--- src/rtl/lsu_pkg.sv ---
// Shared types for the load/store unit: access-size encoding, FSM state
// type with its legacy-compatible constants, and small decode helpers.
package lsu_pkg;

  typedef enum logic [1:0] {
    SZ_BYTE = 2'b00,
    SZ_HALF = 2'b01,
    SZ_WORD = 2'b10,
    SZ_RSVD = 2'b11
  } lsu_size_e;

  typedef logic [1:0] lsu_state_t;

  localparam lsu_state_t ST_IDLE      = 2'd0;
  localparam lsu_state_t ST_LOAD_WAIT = 2'd1;
  localparam lsu_state_t ST_RMW       = 2'd2;

  // True when the byte offset is illegal for the size (or the size is reserved).
  function automatic logic is_misaligned(lsu_size_e sz, logic [1:0] off);
    case (sz)
      SZ_BYTE: is_misaligned = 1'b0;
      SZ_HALF: is_misaligned = off[0];
      SZ_WORD: is_misaligned = (off != 2'b00);
      default: is_misaligned = 1'b1;
    endcase
  endfunction

  // Byte offset forced down to the natural alignment of the size.
  function automatic logic [1:0] align_off(lsu_size_e sz, logic [1:0] off);
    case (sz)
      SZ_BYTE: align_off = off;
      SZ_HALF: align_off = {off[1], 1'b0};
      default: align_off = 2'b00;
    endcase
  endfunction

endpackage

--- src/rtl/lsu_lane_align.sv ---
// Byte-lane datapath: extracts and extends the addressed lane of a loaded
// word, and merges a right-justified store lane into a read word.
module lsu_lane_align
  import lsu_pkg::*;
(
  input  lsu_size_e   size_i,
  input  logic        unsigned_i,
  input  logic [1:0]  off_i,
  input  logic [31:0] rdata_i,
  input  logic [31:0] wdata_i,
  output logic [31:0] load_data_o,
  output logic [31:0] merged_o
);

  logic [4:0]  sh;
  logic [31:0] shifted;

  assign sh      = {off_i, 3'b000};
  assign shifted = rdata_i >> sh;

  // Load lane extraction with sign or zero extension.
  always_comb begin
    load_data_o = rdata_i;
    case (size_i)
      SZ_BYTE: load_data_o = unsigned_i ? {24'h0, shifted[7:0]}
                                        : {{24{shifted[7]}}, shifted[7:0]};
      SZ_HALF: load_data_o = unsigned_i ? {16'h0, shifted[15:0]}
                                        : {{16{shifted[15]}}, shifted[15:0]};
      default: load_data_o = rdata_i;
    endcase
  end

  // Store lane merge into the previously read word.
  always_comb begin
    merged_o = wdata_i;
    case (size_i)
      SZ_BYTE: merged_o = (rdata_i & ~(32'h0000_00FF << sh))
                        | ((wdata_i & 32'h0000_00FF) << sh);
      SZ_HALF: merged_o = (rdata_i & ~(32'h0000_FFFF << sh))
                        | ((wdata_i & 32'h0000_FFFF) << sh);
      default: merged_o = wdata_i;
    endcase
  end

endmodule

--- src/rtl/load_store_unit.sv ---
// MEM-stage load/store unit in front of a word-only data memory.
// Optional feature macro: LSU_MISALIGN_TRAP_EN (trap misaligned/reserved
// accesses); when undefined, addresses are aligned down and size 11 acts as word.
module load_store_unit
  import lsu_pkg::*;
#(
  parameter int unsigned WORD_AW = 5
) (
  input  logic        clk,
  input  logic        rst,
  input  logic        req_valid,
  input  logic        req_load,
  input  logic [1:0]  req_size,
  input  logic        req_unsigned,
  input  logic [31:0] req_addr,
  input  logic [31:0] req_wdata,
  output logic        req_ready,
  output logic        resp_valid,
  output logic [31:0] resp_data,
  output logic        misalign,
  output logic [31:0] mem_raddr,
  output logic        mem_read,
  output logic [31:0] mem_waddr,
  output logic        mem_write,
  output logic [31:0] mem_wdata,
  input  logic [31:0] mem_rdata
);

  lsu_state_t         state_q, state_d;
  lsu_size_e          req_sz, eff_size;
  logic [1:0]         eff_off;
  logic               bad;
  logic [WORD_AW-1:0] req_widx;

  logic [WORD_AW-1:0] widx_q;
  logic [1:0]         off_q;
  lsu_size_e          size_q;
  logic               uns_q;
  logic [31:0]        wdata_q;
  logic [31:0]        resp_data_q;
  logic               resp_valid_q;
  logic [31:0]        load_data, merged;

  logic unused_addr_bits;
  assign unused_addr_bits = ^req_addr[31:WORD_AW+2];

  assign req_sz   = lsu_size_e'(req_size);
  assign req_widx = req_addr[WORD_AW+1:2];

`ifdef LSU_MISALIGN_TRAP_EN
  logic misalign_q;
  assign eff_size = req_sz;
  assign eff_off  = req_addr[1:0];
  assign bad      = is_misaligned(req_sz, req_addr[1:0]);
  assign misalign = misalign_q;

  // Misalign pulse the cycle after a rejected access is consumed.
  always_ff @(posedge clk) begin
    if (rst) misalign_q <= 1'b0;
    else     misalign_q <= req_valid & req_ready & bad;
  end
`else
  assign eff_size = (req_sz == SZ_RSVD) ? SZ_WORD : req_sz;
  assign eff_off  = align_off(eff_size, req_addr[1:0]);
  assign bad      = 1'b0;
  assign misalign = 1'b0;
`endif

  lsu_lane_align u_align (
    .size_i      (size_q),
    .unsigned_i  (uns_q),
    .off_i       (off_q),
    .rdata_i     (mem_rdata),
    .wdata_i     (wdata_q),
    .load_data_o (load_data),
    .merged_o    (merged)
  );

  // Next state and memory strobes; the second RMW/load cycle uses only latched fields.
  always_comb begin
    state_d   = state_q;
    req_ready = 1'b0;
    mem_read  = 1'b0;
    mem_write = 1'b0;
    mem_raddr = '0;
    mem_waddr = '0;
    mem_wdata = '0;
    if (!rst) begin
      case (state_q)
        ST_IDLE: begin
          req_ready = 1'b1;
          if (req_valid && !bad) begin
            if (req_load) begin
              mem_read  = 1'b1;
              mem_raddr = 32'(req_widx);
              state_d   = ST_LOAD_WAIT;
            end else if (eff_size == SZ_WORD) begin
              mem_write = 1'b1;
              mem_waddr = 32'(req_widx);
              mem_wdata = req_wdata;
            end else begin
              mem_read  = 1'b1;
              mem_raddr = 32'(req_widx);
              state_d   = ST_RMW;
            end
          end
        end
        ST_LOAD_WAIT: state_d = ST_IDLE;
        ST_RMW: begin
          mem_write = 1'b1;
          mem_waddr = 32'(widx_q);
          mem_wdata = merged;
          state_d   = ST_IDLE;
        end
        default: state_d = ST_IDLE;
      endcase
    end
  end

  // State, latched request fields and registered load response.
  always_ff @(posedge clk) begin
    if (rst) begin
      state_q      <= ST_IDLE;
      resp_valid_q <= 1'b0;
      resp_data_q  <= '0;
      widx_q       <= '0;
      off_q        <= '0;
      size_q       <= SZ_BYTE;
      uns_q        <= 1'b0;
      wdata_q      <= '0;
    end else begin
      state_q      <= state_d;
      resp_valid_q <= (state_q == ST_LOAD_WAIT);
      if (state_q == ST_LOAD_WAIT) resp_data_q <= load_data;
      if (req_valid && req_ready) begin
        widx_q  <= req_widx;
        off_q   <= eff_off;
        size_q  <= eff_size;
        uns_q   <= req_unsigned;
        wdata_q <= req_wdata;
      end
    end
  end

  assign resp_valid = resp_valid_q;
  assign resp_data  = resp_data_q;

endmodule
--- config.mk ---
export PLATFORM = asap7
export DESIGN_NAME = load_store_unit
export DESIGN_NICKNAME = d
export VERILOG_FILES = /design/src/rtl/lsu_pkg.sv /design/src/rtl/lsu_lane_align.sv /design/src/rtl/load_store_unit.sv
export SDC_FILE = /design/constraint.sdc
export NUM_CORES = 1
export LEC_CHECK = 0
export ABC_AREA = 1
export BUFFER_PORTS_ARGS = -buffer_cell BUFx2_ASAP7_75t_R
export CORE_MARGIN = 2
export CORE_UTILIZATION = 45
export CORNER = BC
export DETAILED_ROUTE_END_ITERATION = 10
export PLACE_DENSITY = 0.79
export SYNTH_ARGS = -nofsm -noshare
export SYNTH_HDL_FRONTEND = slang
export SYNTH_SLANG_ARGS = --single-unit
--- constraint.sdc ---
# times in ps, capacitances in fF
create_clock -name clk -period 180 [get_ports clk]
set_clock_uncertainty 5 [all_clocks]
set_input_delay 9 -clock clk [delete_from_list [all_inputs] [get_ports clk]]
set_output_delay 9 -clock clk [all_outputs]
set_load 3 [all_outputs]
==> results.toml <==
[outcome]
status = "finished, violations left"
violations = "negative setup slack"

[worst_setup_path]
crit_arrival_ps = 235
critPathSlowestCell = "DFFHQNx2"
crit_type = "reg2out"
max_stage_delay_ps = 57
crit_path_cell_trace = "BUFx10, NOR3x1, OAI21x1, NAND2x1, OAI21x1, AOI21x1, BUFx3"
cp-start-kind = "flip-flop"
cp_top_family = "flip-flops"
cp.required_ps = 166
critPathBufInv = 2
critPathMaxFanout = 28
crit_path_end_kind = "output pin"
cp_common_cell = "OAI21x1"

[synthesis]
yosysTopAreaCell = "DFFHQNx1"
ys_warn_count = 1
seq_area_frac_synth_pct = 22.78
ys_ff_latch = 77
syn_inst = 884
synth_area_um2 = 98.56
post-synth-top-area-fraction_pct = 22.78
synth_area_leaders = "DFFHQNx1, AOI21x1, OAI21x1"
ys_types = 28
syn_area_per_cell_um2 = 0.1115

[timing]
fin_hold_ws_ps = 2.676
tightest_slew_ps = 73.25
fin_tns_setup_ps = -3024
maxClockFrequency_mhz = 4015
slew_headroom_pct = 77.11
period_needed_ps = 249.0
slew_violations = 0
post-route-period-util_pct = 138.4
final_hold_viol_count = 0
setup_viol = 77
postLayoutSetupSlackWorst_ps = -69.05
rsz0062_at_grt = "yes"

[floorplanning]
dieArea_um2 = 353.4
io_pins = 236
row_count = 54
coreArea_um2 = 214.9
start_util_pct = 45.86
die_x_um = 18.80
die_y_um = 18.80

[placed_design]
dp.cells = 1133
hpwl_mm = 2.228
dp_slack_ps = -8.994
gp_congestion = 0.5994
io_buffer_count = 155

[clock_network]
cts_buffer_depth = 2
cts_tree = "built"
clock_latency_ps = 49
clkTransAtPathRegs_ps = 19
ctsRootBufferMaster = "BUFx4"
htree_levels = 3
cts_made_buffers = 9
clock_sinks = 77

[routing]
viasPerCell = 6.951
routed_wl_mm = 3.183
antenna_left = 0
num_vias = 9432
drtIter0Drc = 209
drc = 0
firstDrtPassIters = 4
wl_per_cell_um = 2.346

[global_routing]
grt_max_degree = 43
grtUsageTotal_pct = 10.36
overflow = 0
grt_first_pass_wirelength_mm = 4.656
grt_pass1_vias = 8623

[cells_and_area]
seqCellArea_um2 = 22.50
drive_above_1_share_pct = 41.79
nFillCells = 971
final_cells = 1357
multi_input_area_um2 = 61.53
n_antenna_cell = 0
final_nets = 1348
syn_to_final_growth_pct = 36.70

[flow_run]
cap_viol_max_count = 0

[pwr]
p_per_area_nw_per_um2 = 14560
leakage_nw = 89.30
peakVddDrop_mv = 5.554

[worst_hold_path]
min_path_type = "in2reg"
worst min-delay path, stage by stage:
cell	delay, ps
BUFx2	11
BUFx2	16
AOI22x1	8
AOI21x1	9
OA21x2	17
worst paths after layout:
check | depth (start not counted) | slack (ps) | from | to
max | 7 | -69 | off_q[1] | mem_wdata[28]
min | 5 | 3 | mem_rdata[21] | resp_data[5]
max reg2reg | 10 | -31 | off_q[0] | resp_data[16]
min reg2reg | 2 | 39 | wdata_q[19] | wdata_q[19]
final cells by class:
| class | count | area share [%] |
|---|---|---|
| inverters | 109 | 3.777 |
| repair buffers | 431 | 28.33 |
| tie cells | 55 | 1.786 |
| flip-flops and latches | 77 | 16.70 |
| multi-input cells | 562 | 45.67 |
| well taps | 108 | 2.337 |
| clock inverters | 1 | 0.08657 |
| clock buffers | 14 | 1.320 |
logic make-up (layout without fill, tap and decap cells):
logic type / after synthesis / after routing / synth area share (%)
other cells: 1 / 55 / 0.04438
buf+inv: 245 / 555 / 15.61
simple gates: 190 / 191 / 18.92
flops: 77 / 77 / 22.78
compound gates: 371 / 371 / 42.65
repair_timing:
| action | CTS | global route |
|---|---|---|
| hold endpoints to repair | 77 | 3 |
| endpoints found under the setup margin | 77 | 98 |
| cloned | 5 | 2 |
| hold buffers | 175 | 3 |
| gates resized for setup | 78 | 46 |
| setup buffers | 14 | 17 |
| pin swaps | 18 | 22 |
report_power, final:
part / switching (W) / internal [W]
registers: 0.0000334 / 0.000693
logic: 0.000427 / 0.000321
clock network: 0.000241 / 0.000245
layout by cell type, fill, tap and decap left out, types with 2 or more instances in the layout:
cell type / n
AO21x1: 36
DFFHQNx1: 74
BUFx4: 9
NOR2x1: 30
OA21x2: 42
BUFx3: 77
BUFx4f: 6
AOI21x1: 129
DFFHQNx2: 3
INVx1: 101
INVx6: 2
NOR3x1: 24
NOR2x2: 10
NAND2x1: 102
BUFx6f: 46
INVx4: 3
AO32x1: 40
OAI21x1: 110
AND2x4: 3
TIELOx1: 55
BUFx24: 2
INVx2: 2
BUFx2: 295
BUFx10: 2
AND2x2: 8
AOI22x1: 12
BUFx12f: 8
AND3x1: 10
metal layers:
layer  up-vias  share of wire, %  wire length, um  track usage [%]
M6           0             0.063                2                0
M5           3               3.7              117            2.364
M1        3580                 -                -                -
M2        4875                33             1043            22.55
M7           -                 0                0                0
M3         837                48             1523            20.72
M4         137                16              496            4.852
state kept, by name, indices dropped and copies added, names as in the netlist:
name        count
wdata_q        32
resp_valid      1
widx_q          5
uns_q           1
state_q         2
off_q           2
resp_data      32
size_q          2
synth_stat cells:
library cell    n
AOI21x1       129
AND2x2         10
AO32x1         40
BUFx6f          4
AO22x1          1
NOR3x1         24
AND3x1         11
INVx2           2
INVx1         104
NOR2x1         37
AOI22x1        12
TIELOx1         1
BUFx4f          2
AND5x1          1
BUFx2         121
AND2x4          1
OAI21x1       110
BUFx5           2
INVx3           2
NAND3x1         1
OA21x2         42
AOI211x1        1
INVx4           1
NOR2x2          2
BUFx3           7
AO21x1         36
NAND2x1       103
DFFHQNx1       77
stage by stage:
stage / cell area [um^2] / util [%] / total power (W)
after floorplan: 101.4 / - / 0.001217
after global placement: 113.1 / 52.64 / 0.001338
after detailed placement: 113.1 / 52.64 / 0.001343
after CTS: 132.1 / 61.45 / 0.001925
after global routing: 134.7 / 62.68 / 0.002006
final: 134.7 / 62.68 / 0.001962
Note: power is estimated with default switching activity, not from simulation.
